--- src/rtl/score_bcd_sched.sv ---
// Shares one shift-add-3 binary-to-BCD converter between the current and
// high score. Ports: clk, rst, curr_score, high_score, score_sw in;
// curr_bcd, high_bcd, disp_bcd, curr_ovf, high_ovf, busy, done out.
module score_bcd_sched #(
  parameter int SCORE_W = 16,
  parameter int DIGITS  = 4
) (
  input  logic                  clk,
  input  logic                  rst,
  input  logic [SCORE_W-1:0]    curr_score,
  input  logic [SCORE_W-1:0]    high_score,
  input  logic                  score_sw,
  output logic [4*DIGITS-1:0]   curr_bcd,
  output logic [4*DIGITS-1:0]   high_bcd,
  output logic [4*DIGITS-1:0]   disp_bcd,
  output logic                  curr_ovf,
  output logic                  high_ovf,
  output logic                  busy,
  output logic                  done
);

  function automatic longint unsigned pow10(input int n);
    longint unsigned r;
    r = 1;
    for (int i = 0; i < n; i++) r = r * 10;
    return r;
  endfunction

  localparam longint unsigned CLAMP = pow10(DIGITS) - 1;
  localparam int BW = 4 * DIGITS;
  localparam int CW = $clog2(SCORE_W + 1);

  typedef enum logic [1:0] {
    IDLE,
    SHIFT,
    DONE
  } state_t;

  state_t             state;
  logic [SCORE_W-1:0] curr_last;
  logic [SCORE_W-1:0] high_last;
  logic [SCORE_W-1:0] bin;
  logic [BW-1:0]      acc;
  logic [CW-1:0]      cnt;
  logic               src;
  logic               ovf_pend;

  logic               req_c;
  logic               req_h;
  logic               grant_h;
  logic [SCORE_W-1:0] op;
  logic               op_ovf;
  logic [SCORE_W-1:0] clamped;
  logic [BW-1:0]      adj;

  always_comb begin
    req_c   = (curr_score != curr_last);
    req_h   = (high_score != high_last);
    // score_sw picks the winner only when both sources want service
    grant_h = req_h && (score_sw || !req_c);
    op      = grant_h ? high_score : curr_score;
    op_ovf  = 64'(op) > CLAMP;
    clamped = op_ovf ? SCORE_W'(CLAMP) : op;
    adj     = '0;
    for (int i = 0; i < DIGITS; i++) begin
      adj[4*i +: 4] = (acc[4*i +: 4] >= 4'd5)
                    ? acc[4*i +: 4] + 4'd3
                    : acc[4*i +: 4];
    end
  end

  always_ff @(posedge clk) begin
    if (rst) begin
      state     <= IDLE;
      curr_last <= '0;
      high_last <= '0;
      bin       <= '0;
      acc       <= '0;
      cnt       <= '0;
      src       <= 1'b0;
      ovf_pend  <= 1'b0;
      curr_bcd  <= '0;
      high_bcd  <= '0;
      curr_ovf  <= 1'b0;
      high_ovf  <= 1'b0;
      done      <= 1'b0;
    end else begin
      done <= 1'b0;
      unique case (state)
        IDLE: begin
          if (req_c || req_h) begin
            if (grant_h) high_last <= high_score;
            else         curr_last <= curr_score;
            src      <= grant_h;
            bin      <= clamped;
            ovf_pend <= op_ovf;
            acc      <= '0;
            cnt      <= '0;
            state    <= SHIFT;
          end
        end
        SHIFT: begin
          acc <= {adj[BW-2:0], bin[SCORE_W-1]};
          bin <= {bin[SCORE_W-2:0], 1'b0};
          cnt <= cnt + 1'b1;
          if (cnt == CW'(SCORE_W - 1)) state <= DONE;
        end
        DONE: begin
          if (src) begin
            high_bcd <= acc;
            high_ovf <= ovf_pend;
          end else begin
            curr_bcd <= acc;
            curr_ovf <= ovf_pend;
          end
          done  <= 1'b1;
          state <= IDLE;
        end
        default: state <= IDLE;
      endcase
    end
  end

  assign busy     = (state != IDLE);
  assign disp_bcd = score_sw ? high_bcd : curr_bcd;

endmodule
--- config.mk ---
export PLATFORM = asap7
export DESIGN_NAME = score_bcd_sched
export DESIGN_NICKNAME = d
export VERILOG_FILES = /design/src/rtl/score_bcd_sched.sv
export SDC_FILE = /design/constraint.sdc
export NUM_CORES = 1
export LEC_CHECK = 0
export BUFFER_PORTS_ARGS = -buffer_cell BUFx3_ASAP7_75t_R
export CORE_ASPECT_RATIO = 1.5
export CORE_MARGIN = 2
export CORE_UTILIZATION = 41
export CORNER = BC
export CTS_CLUSTER_DIAMETER = 20
export DETAILED_ROUTE_END_ITERATION = 8
export PLACE_DENSITY = 0.64
export SLEW_MARGIN = 15
export SYNTH_ARGS = -nofsm -noshare
export SYNTH_HDL_FRONTEND = slang
export SYNTH_SLANG_ARGS = --single-unit
export TNS_END_PERCENT = 100
--- constraint.sdc ---
# times in ps, capacitances in fF
create_clock -name clk -period 250 [get_ports clk]
set_input_delay 0 -clock clk [delete_from_list [all_inputs] [get_ports clk]]
set_output_delay 0 -clock clk [all_outputs]
set_load 5 [all_outputs]
### Yosys cells after proc, flatten, opt, wreduce, memory -nomap -nowiden

Cells that the tools add are included.

| storage, ports and cells | value |
|---|---|
| output and inout bits | 52 |
| bits of input ports | 35 |
| logic and storage cells | 63 |
| register bits after elaboration | 108 |

| operators by class | value |
|---|---|
| bitwise gates (word level) | 2 |
| reductions and logical operators | 14 |
| mux-type cells | 17 |
| order comparisons | 5 |
| equality and inequality tests | 7 |
| add/subtract/negate cells | 5 |

Operator list:

| kind | count |
|---|---|
| $mux W16 | 5 |
| $pmux W16 S2 | 2 |
| $ne A16 B16 Y1 | 2 |
| $ge A4 B3 Y1 const B | 4 |
| $gt A16 B14 Y1 const B | 1 |
| $add A4 B2 Y4 const B | 3 |
| $mux W4 | 3 |
| $pmux W5 S2 | 1 |
| $reduce_and A2 Y1 | 5 |
| $reduce_and A3 Y1 | 2 |
| $add A5 B1 Y5 const B | 1 |
| $eq A5 B4 Y1 const B | 1 |
| $mux W5 | 1 |
| $mux W2 | 2 |
| $ne A2 B2 Y1 const B | 2 |
| $pmux W2 S2 | 1 |
| $reduce_bool A2 Y1 | 2 |
| $add A3 B2 Y3 const B | 1 |
| $mux W3 | 1 |
| $eq A2 B1 Y1 const B | 1 |
| $eq A2 B2 Y1 const B | 1 |
| $logic_not A2 Y1 | 1 |
| $logic_or A1 B1 Y1 | 2 |
| $not A1 Y1 | 2 |
| other kinds (3) | 3 |

### Depth between registers and ports, before layout

Gate-level depths: netlist of the first run.

| depth | value |
|---|---|
| depth after elaboration | 9 |
| mapped depth | 11 |
| gate-level depth less buffers | 8 |

### Worst setup path after synthesis of the first run

OpenSTA, ideal clock, no wires.

| timing | value |
|---|---|
| kind | reg2reg |
| from | register curr_last[0] |
| to | register bin[9] |
| slack | -25.1 ps |
| path buffers | 2 |
| arrival time | 265.0 ps |
| period minus slack after synthesis | 275.1 ps |
| stages on the path, launching flop included | 11 |
| data required time | 239.9 ps |
| library setup time | 10.1 ps |
| cell sequence | DFFHQNx1 -> XOR2x2 -> AND4x1 -> AND5x1 -> AO21x2 -> BUFx6f -> NAND2x2 -> AO221x2 -> BUFx6f -> OR5x1 -> OA211x2 |

| between the ends | value |
|---|---|
| word-level cells in the longest chain between the ends | 9 |
| elaborated cells on any way between the ends | 12 |
| classes of those cells | 1 x order compare; 2 x eq/ne; 4 x mux; 5 x reduce/logical |

Ends and longest elaborated chain:

| item | RTL line | text |
|---|---|---|
| start: declaration | 40 | `logic [SCORE_W-1:0] curr_last;` |
| start signal: assignment | 93 | `else curr_last <= curr_score;` |
| $ne A16 B16 Y1 * | 57 | `req_c = (curr_score != curr_last);` |
| $logic_not A1 Y1 | 60 | `grant_h = req_h && (score_sw \|\| !req_c);` |
| $logic_or A1 B1 Y1 | 60 |  |
| $logic_and A1 B1 Y1 | 60 |  |
| $mux W16 | 61 | `op = grant_h ? high_score : curr_score;` |
| $gt A16 B14 Y1 | 62 | `op_ovf = 64'(op) > CLAMP;` |
| $mux W16 | 63 | `clamped = op_ovf ? SCORE_W'(CLAMP) : op;` |
| $mux W16 | 91 | `if (req_c \|\| req_h) begin` |
| $pmux W16 S2 | 89 | `unique case (state)` |
| end signal: assignment | 95 | `bin <= clamped;` |
| end signal: assignment | 104 | `bin <= {bin[SCORE_W-2:0], 1'b0};` |
| end: declaration | 42 | `logic [SCORE_W-1:0] bin;` |

Mark *: on every way between the ends. The rest lies on a longest branch, timed or not. The select of a mux whose other input is x is not followed.
A chain may end at the register's enable or synchronous reset.

### Worst setup path after layout of the first run

| timing | value |
|---|---|
| from | register high_last[2] |
| to | register bin[0] |

| between the ends | value |
|---|---|
| word-level cells in the longest chain between the ends | 7 |
| elaborated cells on any way between the ends | 10 |
| classes of those cells | 1 x order compare; 2 x eq/ne; 4 x mux; 3 x reduce/logical |

Ends and longest elaborated chain:

| item | RTL line | text |
|---|---|---|
| start: declaration | 41 | `logic [SCORE_W-1:0] high_last;` |
| start signal: assignment | 92 | `if (grant_h) high_last <= high_score;` |
| $ne A16 B16 Y1 * | 58 | `req_h = (high_score != high_last);` |
| $logic_and A1 B1 Y1 | 60 |  |
| $mux W16 | 61 |  |
| $gt A16 B14 Y1 | 62 |  |
| $mux W16 | 63 |  |
| $mux W16 | 91 |  |
| $pmux W16 S2 | 89 |  |

Marks and branches as above.

==> metrics.txt, run 1 <==
later-pin clock latency in the skew report 52 ps; top cell type's share of synthesized area 38.0%; share of power burned in combinational logic 20.1%; Seq cells post-synth 108; Most common cell on crit path BUFx6f; Hold Path Stages 4; Avg WL per Cell 2.04 um; CP Class flop to flop; DRT Pass-1 Iters 4; crit share post-route 106%; Area Overhead vs Synth 29.1%; cell taking the most area after synthesis DFFHQNx1; CTS max path bufs 2; final wirelength 1990 um; vias in the first global route 6,097; post-synth cell types 35; largest net degree at the start of global routing 54; Sequential Power Share 51.8%; Syn. warnings 1; Worst-path clk slew 25 ps; Worst Setup Slack post-DPL -18.0 ps; WP data arrival 304 ps; TNS Setup -715 ps; Detailed Route Iter0 Violations 132; Core Box Area 196 sq um; post-route cell area 107 sq um; drt via density 6.57; Slew HR 73.2%; Die H 21.4 um; Hold Crit Start rst; Sw Share 27.3%; failing checks negative hold slack, negative setup slack; first-pass GRT wire length 3100 um; Row Count 63; TritonCTS Buffers 9; critical-path cell list XNOR2x1, OR4x1, OR5x1, OR3x2, BUFx6f, NAND2x2, BUFx6f, NAND2x2, BUFx6f, OA222x2, AOI21x1; Mapped Nets 663; hold endpoint cnt[1]$_SDFFE_PP0P_; worst reg-to-reg setup slack -15 ps; placed inst area 96.2 sq um; critical path launch point type flop; Max Transition Viols Final 0; vias 6,398; ANT cells 0; cell count after synthesis 628; max cap viols 0; IO Pins 87; clock group share of total power 28.0%; chip width 15.6 um; die area 334 sq um; Placer Congestion 0.537; Final Hold Viols 1; P per Cell Area 12,400 nW/um^2; Pwr Total 1.32 mW; leak pwr 73.9 nW; final worst slack -15.3 ps; ratio of cells with drive above 1 in the final layout 51.7%; RSZ-0062 raised after global routing yes; Antenna Nets Post-Route 0; sequential area share after synthesis 38.0%; Internal Power 0.963 mW; GR Util All Layers 7.16%; CP Max Fanout 6; Final nets 878; Crit. End Element flop; worst IR drop on VDD 0.00459 V; Clock Sink Count 108; Avg Inst Size Synth 0.132 sq um; port bufs 86; detailed-placement wirelength estimate 1420 um; FF-to-FF path depth 11; WHS -0.284 ps; final setup fails 70; Worst Skew 4.23 ps; Starting Density 42.3%; required time of the critical path 288 ps; total congestion overflow 0; total net switching power 0.361 mW; H-tree levels 3; Worst R2R Start high_last[2]$_SDFFE_PP0P_; R2R Path End bin[0]$_SDFFE_PP0P_; CTS tree built; worst hold-check path type input port to flop; Slowest-stage cell, CP DFFHQNx1; clk root buf BUFx4; fmax 3770 MHz; status finished with violations; DRC 0; worst slew pin tran 85.7 ps; cell area after synthesis 82.8 sq um; post-route minimum period 265 ps; largest cells by area after synthesis DFFHQNx1, NAND2x1, OA211x2; delay of the slowest critical-path stage 47 ps
cells in the mapped netlist:
library cell / instances
AOI21x1: 9
AOI221x1: 2
OR2x2: 2
XNOR2x2: 20
NAND3x1: 1
OR3x1: 15
OA31x2: 1
BUFx2: 48
AO221x1: 1
OR5x1: 5
XOR2x1: 2
AO221x2: 1
AND4x1: 4
BUFx3: 3
OAI21x1: 11
OAI22x1: 14
OA211x2: 75
BUFx6f: 3
AND5x1: 3
AOI211x1: 5
AO21x1: 24
NOR2x1: 15
DFFHQNx1: 108
AO21x2: 1
AND3x1: 20
OR4x1: 9
INVx1: 53
AND2x2: 16
XNOR2x1: 4
XOR2x2: 14
OA222x2: 1
NAND2x1: 108
AND2x4: 1
OA21x2: 27
NAND2x2: 2
repair_timing:
action	CTS	global route
hold buffers	95	2
setup endpoints to repair	67	70
setup buffers	4	3
cloned	3	2
resized for setup	7	7
endpoints found under the hold margin	57	25
pin swaps	12	11
stage by stage:
stage | utilization [%] | cells
detailed placement | 49.2 | 849
global route | 54.6 | 974
global placement | 49.2 | 849
finish | 54.6 | 974
CTS | 54.3 | 967
floorplan | - | 628
power by group through the flow:
stage / logic (mW) / clock network, mW / registers, mW
2_1_floorplan: 0.154 / 0 / 0.711
3_3_place_gp: 0.222 / 0 / 0.712
3_5_place_dp: 0.225 / 0 / 0.712
4_1_cts: 0.263 / 0.375 / 0.686
5_1_grt: 0.277 / 0.392 / 0.688
6_report: 0.267 / 0.371 / 0.687
worst max-delay path by stage:
| stage | from | endpoint |
|---|---|---|
| CTS | high_last[7]$_SDFFE_PP0P_ | bin[0]$_SDFFE_PP0P_ |
| floorplan | high_last[7]$_SDFFE_PP0P_ | bin[9]$_SDFFE_PP0P_ |
| global route | high_last[2]$_SDFFE_PP0P_ | bin[0]$_SDFFE_PP0P_ |
| finish | high_last[2]$_SDFFE_PP0P_ | bin[0]$_SDFFE_PP0P_ |
| detailed placement | high_last[2]$_SDFFE_PP0P_ | bin[11]$_SDFFE_PP0P_ |
| global placement | high_last[7]$_SDFFE_PP0P_ | bin[6]$_SDFFE_PP0P_ |
per-layer routing:
layer | wire, um | global-route usage [%] | share of wire (%)
M2 | 697 | 14.0 | 35
M5 | 69 | 2.45 | 3.5
M6 | 0 | 0 | 0
M3 | 1060 | 16.1 | 53
M7 | 0 | 0 | 0
M4 | 165 | 1.94 | 8.3
worst max-delay path: cells and delay by family, from the launching register on:
kind | cells | cell delay, ps
DFF | 1 | 47
and+or+nand+nor | 5 | 103
xor gates and xnor gates | 1 | 19
buffers and inverters | 3 | 50
AOI/OAI and AO/OA | 2 | 32
registers in the layout, indices dropped and copies added (netlist names):
register	cells
acc	16
high_ovf	1
curr_ovf	1
high_bcd	16
state	2
high_last	16
ovf_pend	1
done	1
bin	16
src	1
cnt	5
curr_bcd	16
curr_last	16
kinds of logic (layout without fill, tap and decap cells):
group | count (synthesis) | after routing | synth area share [%]
XOR/XNOR | 40 | 40 | 7.85
buffers and inverters | 107 | 325 | 7.87
AO/OA/AOI/OAI | 172 | 174 | 24.2
AND/OR/NAND/NOR | 201 | 201 | 22.0
flip-flops | 108 | 108 | 38.0
layout by cell type (no fill, tap or decap), types with 2 or more instances in the layout:
cell and count:
AND2x2 16, AND3x1 20, AND4x1 4, AND5x1 3, AO21x1 24, AO221x2 2, AOI211x1 5, AOI21x1 9
AOI221x1 2, BUFx2 99, BUFx3 138, BUFx4 9, BUFx4f 2, BUFx6f 19, DFFHQNx1 108, INVx1 53
INVx3 2, NAND2x1 106, NAND2x2 4, NOR2x1 15, OA211x2 75, OA21x2 27, OA31x2 2, OAI21x1 11
OAI22x1 14, OR3x1 14, OR4x1 9, OR5x1 5, XNOR2x1 4, XNOR2x2 20, XOR2x1 2, XOR2x2 14
cell type report:
cell class	count	area (sq um)
fillers	941	88.7
multi-input cells	415	45.4
flip-flops and latches	108	31.5
repair buffers	256	22.1
well taps	126	3.67
inverters	53	2.32
clock buffers	12	1.34
clock inverters	4	0.569
Power figures use the tool's default switching activity.
==> inputs of run 2 (changes only) <==
Settings changed: CTS_BUF_LIST from default to BUFx8_ASAP7_75t_R, TNS_END_PERCENT 100 to 30.
==> run 2 against run 1 <==
- count of clock-buffer cells in the layout shrank 3
- clock power grew 16%
- flip-flop and latch count is the same
- non-clock buffer count shrank 22
- the flow still finishes with violations (negative hold slack, negative setup slack)
- via count shrank 1.8%
- clock skew grew 0.52 ps
- combinational power shrank 5%
- critical path type unchanged
- utilization shrank 0.55 points
- power grew 3.8%
- sequential power is essentially flat
- final cell count shrank 2.4%
- critical endpoint is now bin[8]$_SDFFE_PP0P_
==> metrics.txt, run 2 (synthesis gave the netlist of run 1 again) <==
status finished with violations; failing checks negative hold slack, negative setup slack; Setup crit start high_last[7]$_SDFFE_PP0P_; clk root buf BUFx8; total net switching power 0.375 mW (+3.8%); Detailed Route Iter0 Violations 209 (+58%); final worst slack -17.3 ps (-2.07 ps); max cap viols 0 (unchanged); Final Hold Viols 2 (+1); Hold Crit Start curr_score[10]; commonest non-fill, non-tap cell in the layout BUFx3; WHS -0.369 ps (-0.0844 ps); largest net degree at the start of global routing 73 (+35%); critical path launch point type flop; leak pwr 73.9 nW (about the same); IO Pins 87 (unchanged); DRC 0 (unchanged); CP Max Fanout 8 (+2); share of power burned in combinational logic 18.5% (-1.6 points); Placer Congestion 0.542 (+0.95%); hold endpoint curr_last[10]$_SDFFE_PP0P_; Worst Skew 4.75 ps (+0.521 ps); delay-heaviest family, CP simple AND/OR/NAND/NOR gates; Starting Density 42.3% (unchanged); chip width 15.6 um (unchanged); die area 334 sq um (unchanged); Die H 21.4 um (unchanged); Internal Power 1.00 mW (+3.9%); Sequential Power Share 50.2% (-1.6 points); DRT Pass-1 Iters 4 (unchanged); Buf+Inv Stages, Crit Path 2 (-1); worst slew pin tran 103 ps (+17.4 ps); Row Count 63 (unchanged); critical-path cell list XNOR2x1, OR4x1, OR5x1, OR3x2, BUFx6f, OA31x2, BUFx6f, NOR2x2, OR5x1, OA211x2; final wirelength 1900 um (-4.6%); Placed Cells incl. Taps 850 (+0.12%); worst hold-check path type input port to flop; # fillers 973 (+3.4%); vias in the first global route 5,985 (-1.8%); Worst Setup Slack post-DPL -28.8 ps (-10.8 ps); later-pin clock latency in the skew report 45 ps (-7 ps); Util after Layout 54.1% (-0.55 points); Avg WL per Cell 2.00 um (-2.3%); ratio of cells with drive above 1 in the final layout 51.0% (-0.62 points); GR Util All Layers 6.85% (-0.30 points); GR Util M3 15.7% (-0.37 points); post-route insts no fill 951 (-2.4%); P per Cell Area 13,000 nW/um^2 (+4.9%); required time of the critical path 286 ps (-3 ps); Worst-path clk slew 20 ps (-5 ps); Hold Path Stages 4 (unchanged); FF-to-FF path depth 10 (-1); worst IR drop on VDD 0.00564 V (+23%); port bufs 86 (unchanged); WP data arrival 303 ps (about the same); Slowest-stage cell, CP DFFHQNx1; Clock Sink Count 108 (unchanged); GR peak layer M3; Antenna Nets Post-Route 0 (unchanged); Sw Share 27.3% (about the same); TNS Setup -699 ps (+16.2 ps); drt via density 6.61 (+0.58%); final setup fails 66 (-5.7%); CTS tree built; ANT cells 0 (unchanged); critical path depth 10 (-1); M4 GRT Util 1.83% (-0.11 points); clock group share of total power 31.3% (+3.3 points); crit share post-route 107% (+0.83 points); total congestion overflow 0 (unchanged); Crit. End Element flop; fmax 3740 MHz (-0.77%); first-pass GRT wire length 3010 um (-3.0%); most frequent cells in the layout BUFx3, DFFHQNx1, NAND2x1, OA211x2, BUFx2; worst reg-to-reg setup slack -17 ps (-2 ps); Slew HR 67.8% (-5.4 points); Worst R2R Start high_last[7]$_SDFFE_PP0P_; detailed-placement wirelength estimate 1380 um (-2.6%); vias 6,283 (-1.8%); R2R Path End bin[8]$_SDFFE_PP0P_; H-tree levels 3 (unchanged); Final nets 855 (-2.6%); Max Transition Viols Final 0 (unchanged); Core Box Area 196 sq um (unchanged); GR Util M2 13.5% (-0.55 points); RSZ-0062 raised after global routing yes; post-route minimum period 267 ps (+2.07 ps); TritonCTS Buffers 9 (unchanged); Area Overhead vs Synth 27.8%; delay of the slowest critical-path stage 43 ps (-4 ps); register area 31.5 sq um (unchanged); CP Class flop to flop; CTS max path bufs 2 (unchanged); area taken by multi-input logic gates 45.5 sq um (+0.16%)
-- run 2: worst max-delay path by stage --
stage | end | slack, ps
detailed placement | curr_last[8]$_SDFFE_PP0P_ | -29
global route | bin[5]$_SDFFE_PP0P_ | -24
global placement | curr_last[6]$_SDFFE_PP0P_ | -26
CTS | bin[5]$_SDFFE_PP0P_ | -18
finish | bin[8]$_SDFFE_PP0P_ | -17
floorplan | bin[9]$_SDFFE_PP0P_ | -23
-- run 2: layout make-up --
class                   instances  area share [%]
clock inverters                 7           0.785
well taps                     126            3.47
multi-input cells             414            43.0
clock buffers                   9            1.49
inverters                      53            2.19
repair buffers                234            19.3
flip-flops and latches        108            29.8
-- run 2: worst min-delay path, cell delays in order --
cell,delay [ps]
BUFx2,11
BUFx3,13
BUFx2,13
OA211x2,21
-- run 2: routing by layer --
layer  up-vias  wire length, um
M2        3444              681
M6           0                0
M7           -                0
M1        2521                -
M5           0               38
M3         279             1040
M4          39              133
-- run 2: timing repair --
action,in CTS,in global routing
setup buffers,8,4
gates cloned,6,0
hold endpoints to repair,50,18
pin swaps,6,14
gates resized for setup,11,11
hold buffers,62,5
endpoints found under the setup margin,71,69
-- run 2: per-stage QoR --
step                cell area (sq um)  hold slack, ps  power, mW
floorplan                        83.1            11.1      0.865
global placement                 96.1            23.6      0.932
detailed placement               96.1            24.0      0.934
CTS                               105           -21.2       1.38
global route                      106           0.427       1.41
finish                            106          -0.369       1.38
-- run 2: power groups by stage --
stage,logic [mW],registers (mW),clock network [mW]
floorplan,0.153,0.711,0
global placement,0.221,0.711,0
detailed placement,0.223,0.712,0
CTS,0.251,0.690,0.435
global route,0.263,0.691,0.453
finish,0.254,0.690,0.431
==> inputs of run 3 (changes only) <==
Settings changed: PLACE_DENSITY 0.64 to 0.62.
Clock period 250 ps to 335 ps, I/O delays scaled along.
==> run 3 against run 2 <==
- the run now ends clean
- sequential share of layout area is 2.4 points higher
- via count is 8.3% lower
- first-iteration DRC count is 40% lower
- utilization is 4.0 points lower
- register-to-register slack better by 53 ps
- global-route usage is 0.46 points lower
- clock skew is 0.83 ps lower
- largest power group unchanged
==> metrics.txt, run 3 (synthesis gave the netlist of run 1 again) <==
status complete, no violations; H-tree levels 3 (unchanged); final setup fails 0 (-100%); WP data arrival 340 ps (+37 ps); worst slew pin tran 139 ps (+35.8 ps); DRT Pass-1 Iters 3 (-1); final worst slack 35.7 ps (+53.0 ps); critical-path cell list XNOR2x1, OR4x1, OR5x1, OR3x1, BUFx3, AND2x4, NAND2x1, BUFx6f, NAND2x1, OA211x2; Die H 21.4 um (unchanged); Detailed Route Iter0 Violations 125 (-40%); RSZ-0062 raised after global routing no; Starting Density 42.3% (unchanged); Slowest-stage cell, CP OR3x1; worst reg-to-reg setup slack 36 ps (+53 ps); delay-heaviest family, CP simple AND/OR/NAND/NOR gates; clock group share of total power 33.2% (+1.9 points); critical path launch point type flop; P per Cell Area 10,400 nW/um^2 (-20%); ratio of cells with drive above 1 in the final layout 44.8% (-6.2 points); Detail Route M3 WL 929 um (-11%); CTS tree built; DRC 0 (unchanged); drt via density 6.56 (-0.67%); delay of the slowest critical-path stage 47 ps (+4 ps); GR Util M2 13.1% (-0.41 points); Internal Power 0.760 mW (-24%); Slew HR 56.6% (-11 points); final wirelength 1750 um (-7.7%); # fillers 1,031 (+6.0%); IO Pins 87 (unchanged); Detail Route M4 WL 124 um (-6.8%); CP Class flop to flop; Final nets 782 (-8.5%); leak pwr 64.3 nW (-13%); Crit. End Element flop; Worst-path clk slew 16 ps (-5 ps); CTS max path bufs 2 (unchanged); later-pin clock latency in the skew report 44 ps (about the same); worst hold-check path type input port to flop; Most common cell on crit path NAND2x1; vias 5,762 (-8.3%); GR Util All Layers 6.39% (-0.46 points); Final Hold Viols 0 (-2); Row Count 63 (unchanged); TritonCTS Buffers 9 (unchanged); Sequential Power Share 50.8% (+0.6 points); fmax 3340 MHz (-11%); clk root buf BUFx8; first-pass GRT wire length 2780 um (-7.5%); total net switching power 0.256 mW (-32%); Max Transition Viols Final 0 (unchanged); CP Max Fanout 34 (+26); detailed-placement wirelength estimate 1270 um (-7.6%); total congestion overflow 0 (unchanged); required time of the critical path 376 ps (+90 ps); GR Util M3 14.2% (-1.5 points); Sw Share 25.2% (-2.1 points); Antenna Nets Post-Route 0 (unchanged); M4 GRT Util 2.12% (+0.29 points); largest net degree at the start of global routing 55 (-25%); Area Overhead vs Synth 18.4%; Avg WL per Cell 1.99 um (about the same); die area 334 sq um (unchanged); share of power burned in combinational logic 16.0% (-2.5 points); Util after Layout 50.1% (-4.0 points); Worst Setup Slack post-DPL 32.3 ps (+61.1 ps); Placer Congestion 0.553 (+2.1%); routed length on M2 670 um (-1.6%); port bufs 86 (unchanged); TNS Setup 0 ps (+699 ps); Buf+Inv Stages, Crit Path 2 (unchanged); vias in the first global route 5,513 (-7.9%); register area 31.5 sq um (unchanged); max cap viols 0 (unchanged); area taken by multi-input logic gates 44.8 sq um (-1.5%); Core Box Area 196 sq um (unchanged); crit share post-route 89.4% (-18 points); GR peak layer M3; most frequent cells in the layout NAND2x1, DFFHQNx1, BUFx3, OA211x2, BUFx2; chip width 15.6 um (unchanged); Clock Sink Count 108 (unchanged); post-route minimum period 299 ps (+32.0 ps); Worst Skew 3.91 ps (-0.834 ps); worst IR drop on VDD 0.00297 V (-47%); ANT cells 0 (unchanged)
-- run 3: changes by cell type in the layout (fill, tap and decap cells not counted), moves of 3 or more --
cell / delta
INVx3: -3
NOR2x2: -5
BUFx8: +3
NOR2x1: +5
BUFx3: -56
BUFx6f: -14
-- run 3: timing repair --
action | CTS | global route
setup buffers | 0 | 0
hold buffers | 67 | 0
gates resized for setup | 0 | 0
hold endpoints to repair | 50 | 0
-- run 3: routing by layer --
metal,share of wire [%],up-vias
M7,0,-
M5,1.5,0
M3,53,226
M6,0,0
M1,-,2373
M2,38,3130
M4,7.1,33
-- run 3: worst paths after layout --
| kind | cells after the start | to | start |
|---|---|---|---|
| min | 4 | curr_last[15]$_SDFFE_PP0P_ | curr_score[15] |
| max | 10 | high_last[4]$_SDFFE_PP0P_ | high_last[7]$_SDFFE_PP0P_ |
| min reg2reg | 1 | bin[14]$_SDFFE_PP0P_ | bin[13]$_SDFFE_PP0P_ |
| max reg2reg | 10 | high_last[4]$_SDFFE_PP0P_ | high_last[7]$_SDFFE_PP0P_ |
-- run 3: tightest hold or removal path, cell delays in order --
cell	delay, ps
BUFx2	11
BUFx3	13
BUFx2	13
OA211x2	21
-- run 3: cell type report --
class	instances	share of cell area, %
multi-input cells	413	45.7
flip-flops and latches	108	32.1
repair buffers	162	13.6
well taps	126	3.75
inverters	53	2.36
clock buffers	12	2.14
clock inverters	4	0.297
-- run 3: power groups by stage --
stage                     clock network (mW)  registers (mW)  logic (mW)
after floorplan                            0           0.531       0.113
after global placement                     0           0.532       0.145
after detailed placement                   0           0.532       0.146
after CTS                              0.341           0.517       0.164
after global routing                   0.353           0.517       0.170
final                                  0.337           0.516       0.163
-- run 3: stage by stage --
stage          hold slack [ps]  cell area [sq um]  std cells  power, mW
6_report                  1.49               98.1        878       1.02
3_3_place_gp              24.0               90.8        795      0.677
2_1_floorplan             11.1               82.8        628      0.644
3_5_place_dp              23.9               90.8        795      0.678
4_1_cts                  0.521               98.1        878       1.02
5_1_grt                  0.755               98.1        878       1.04
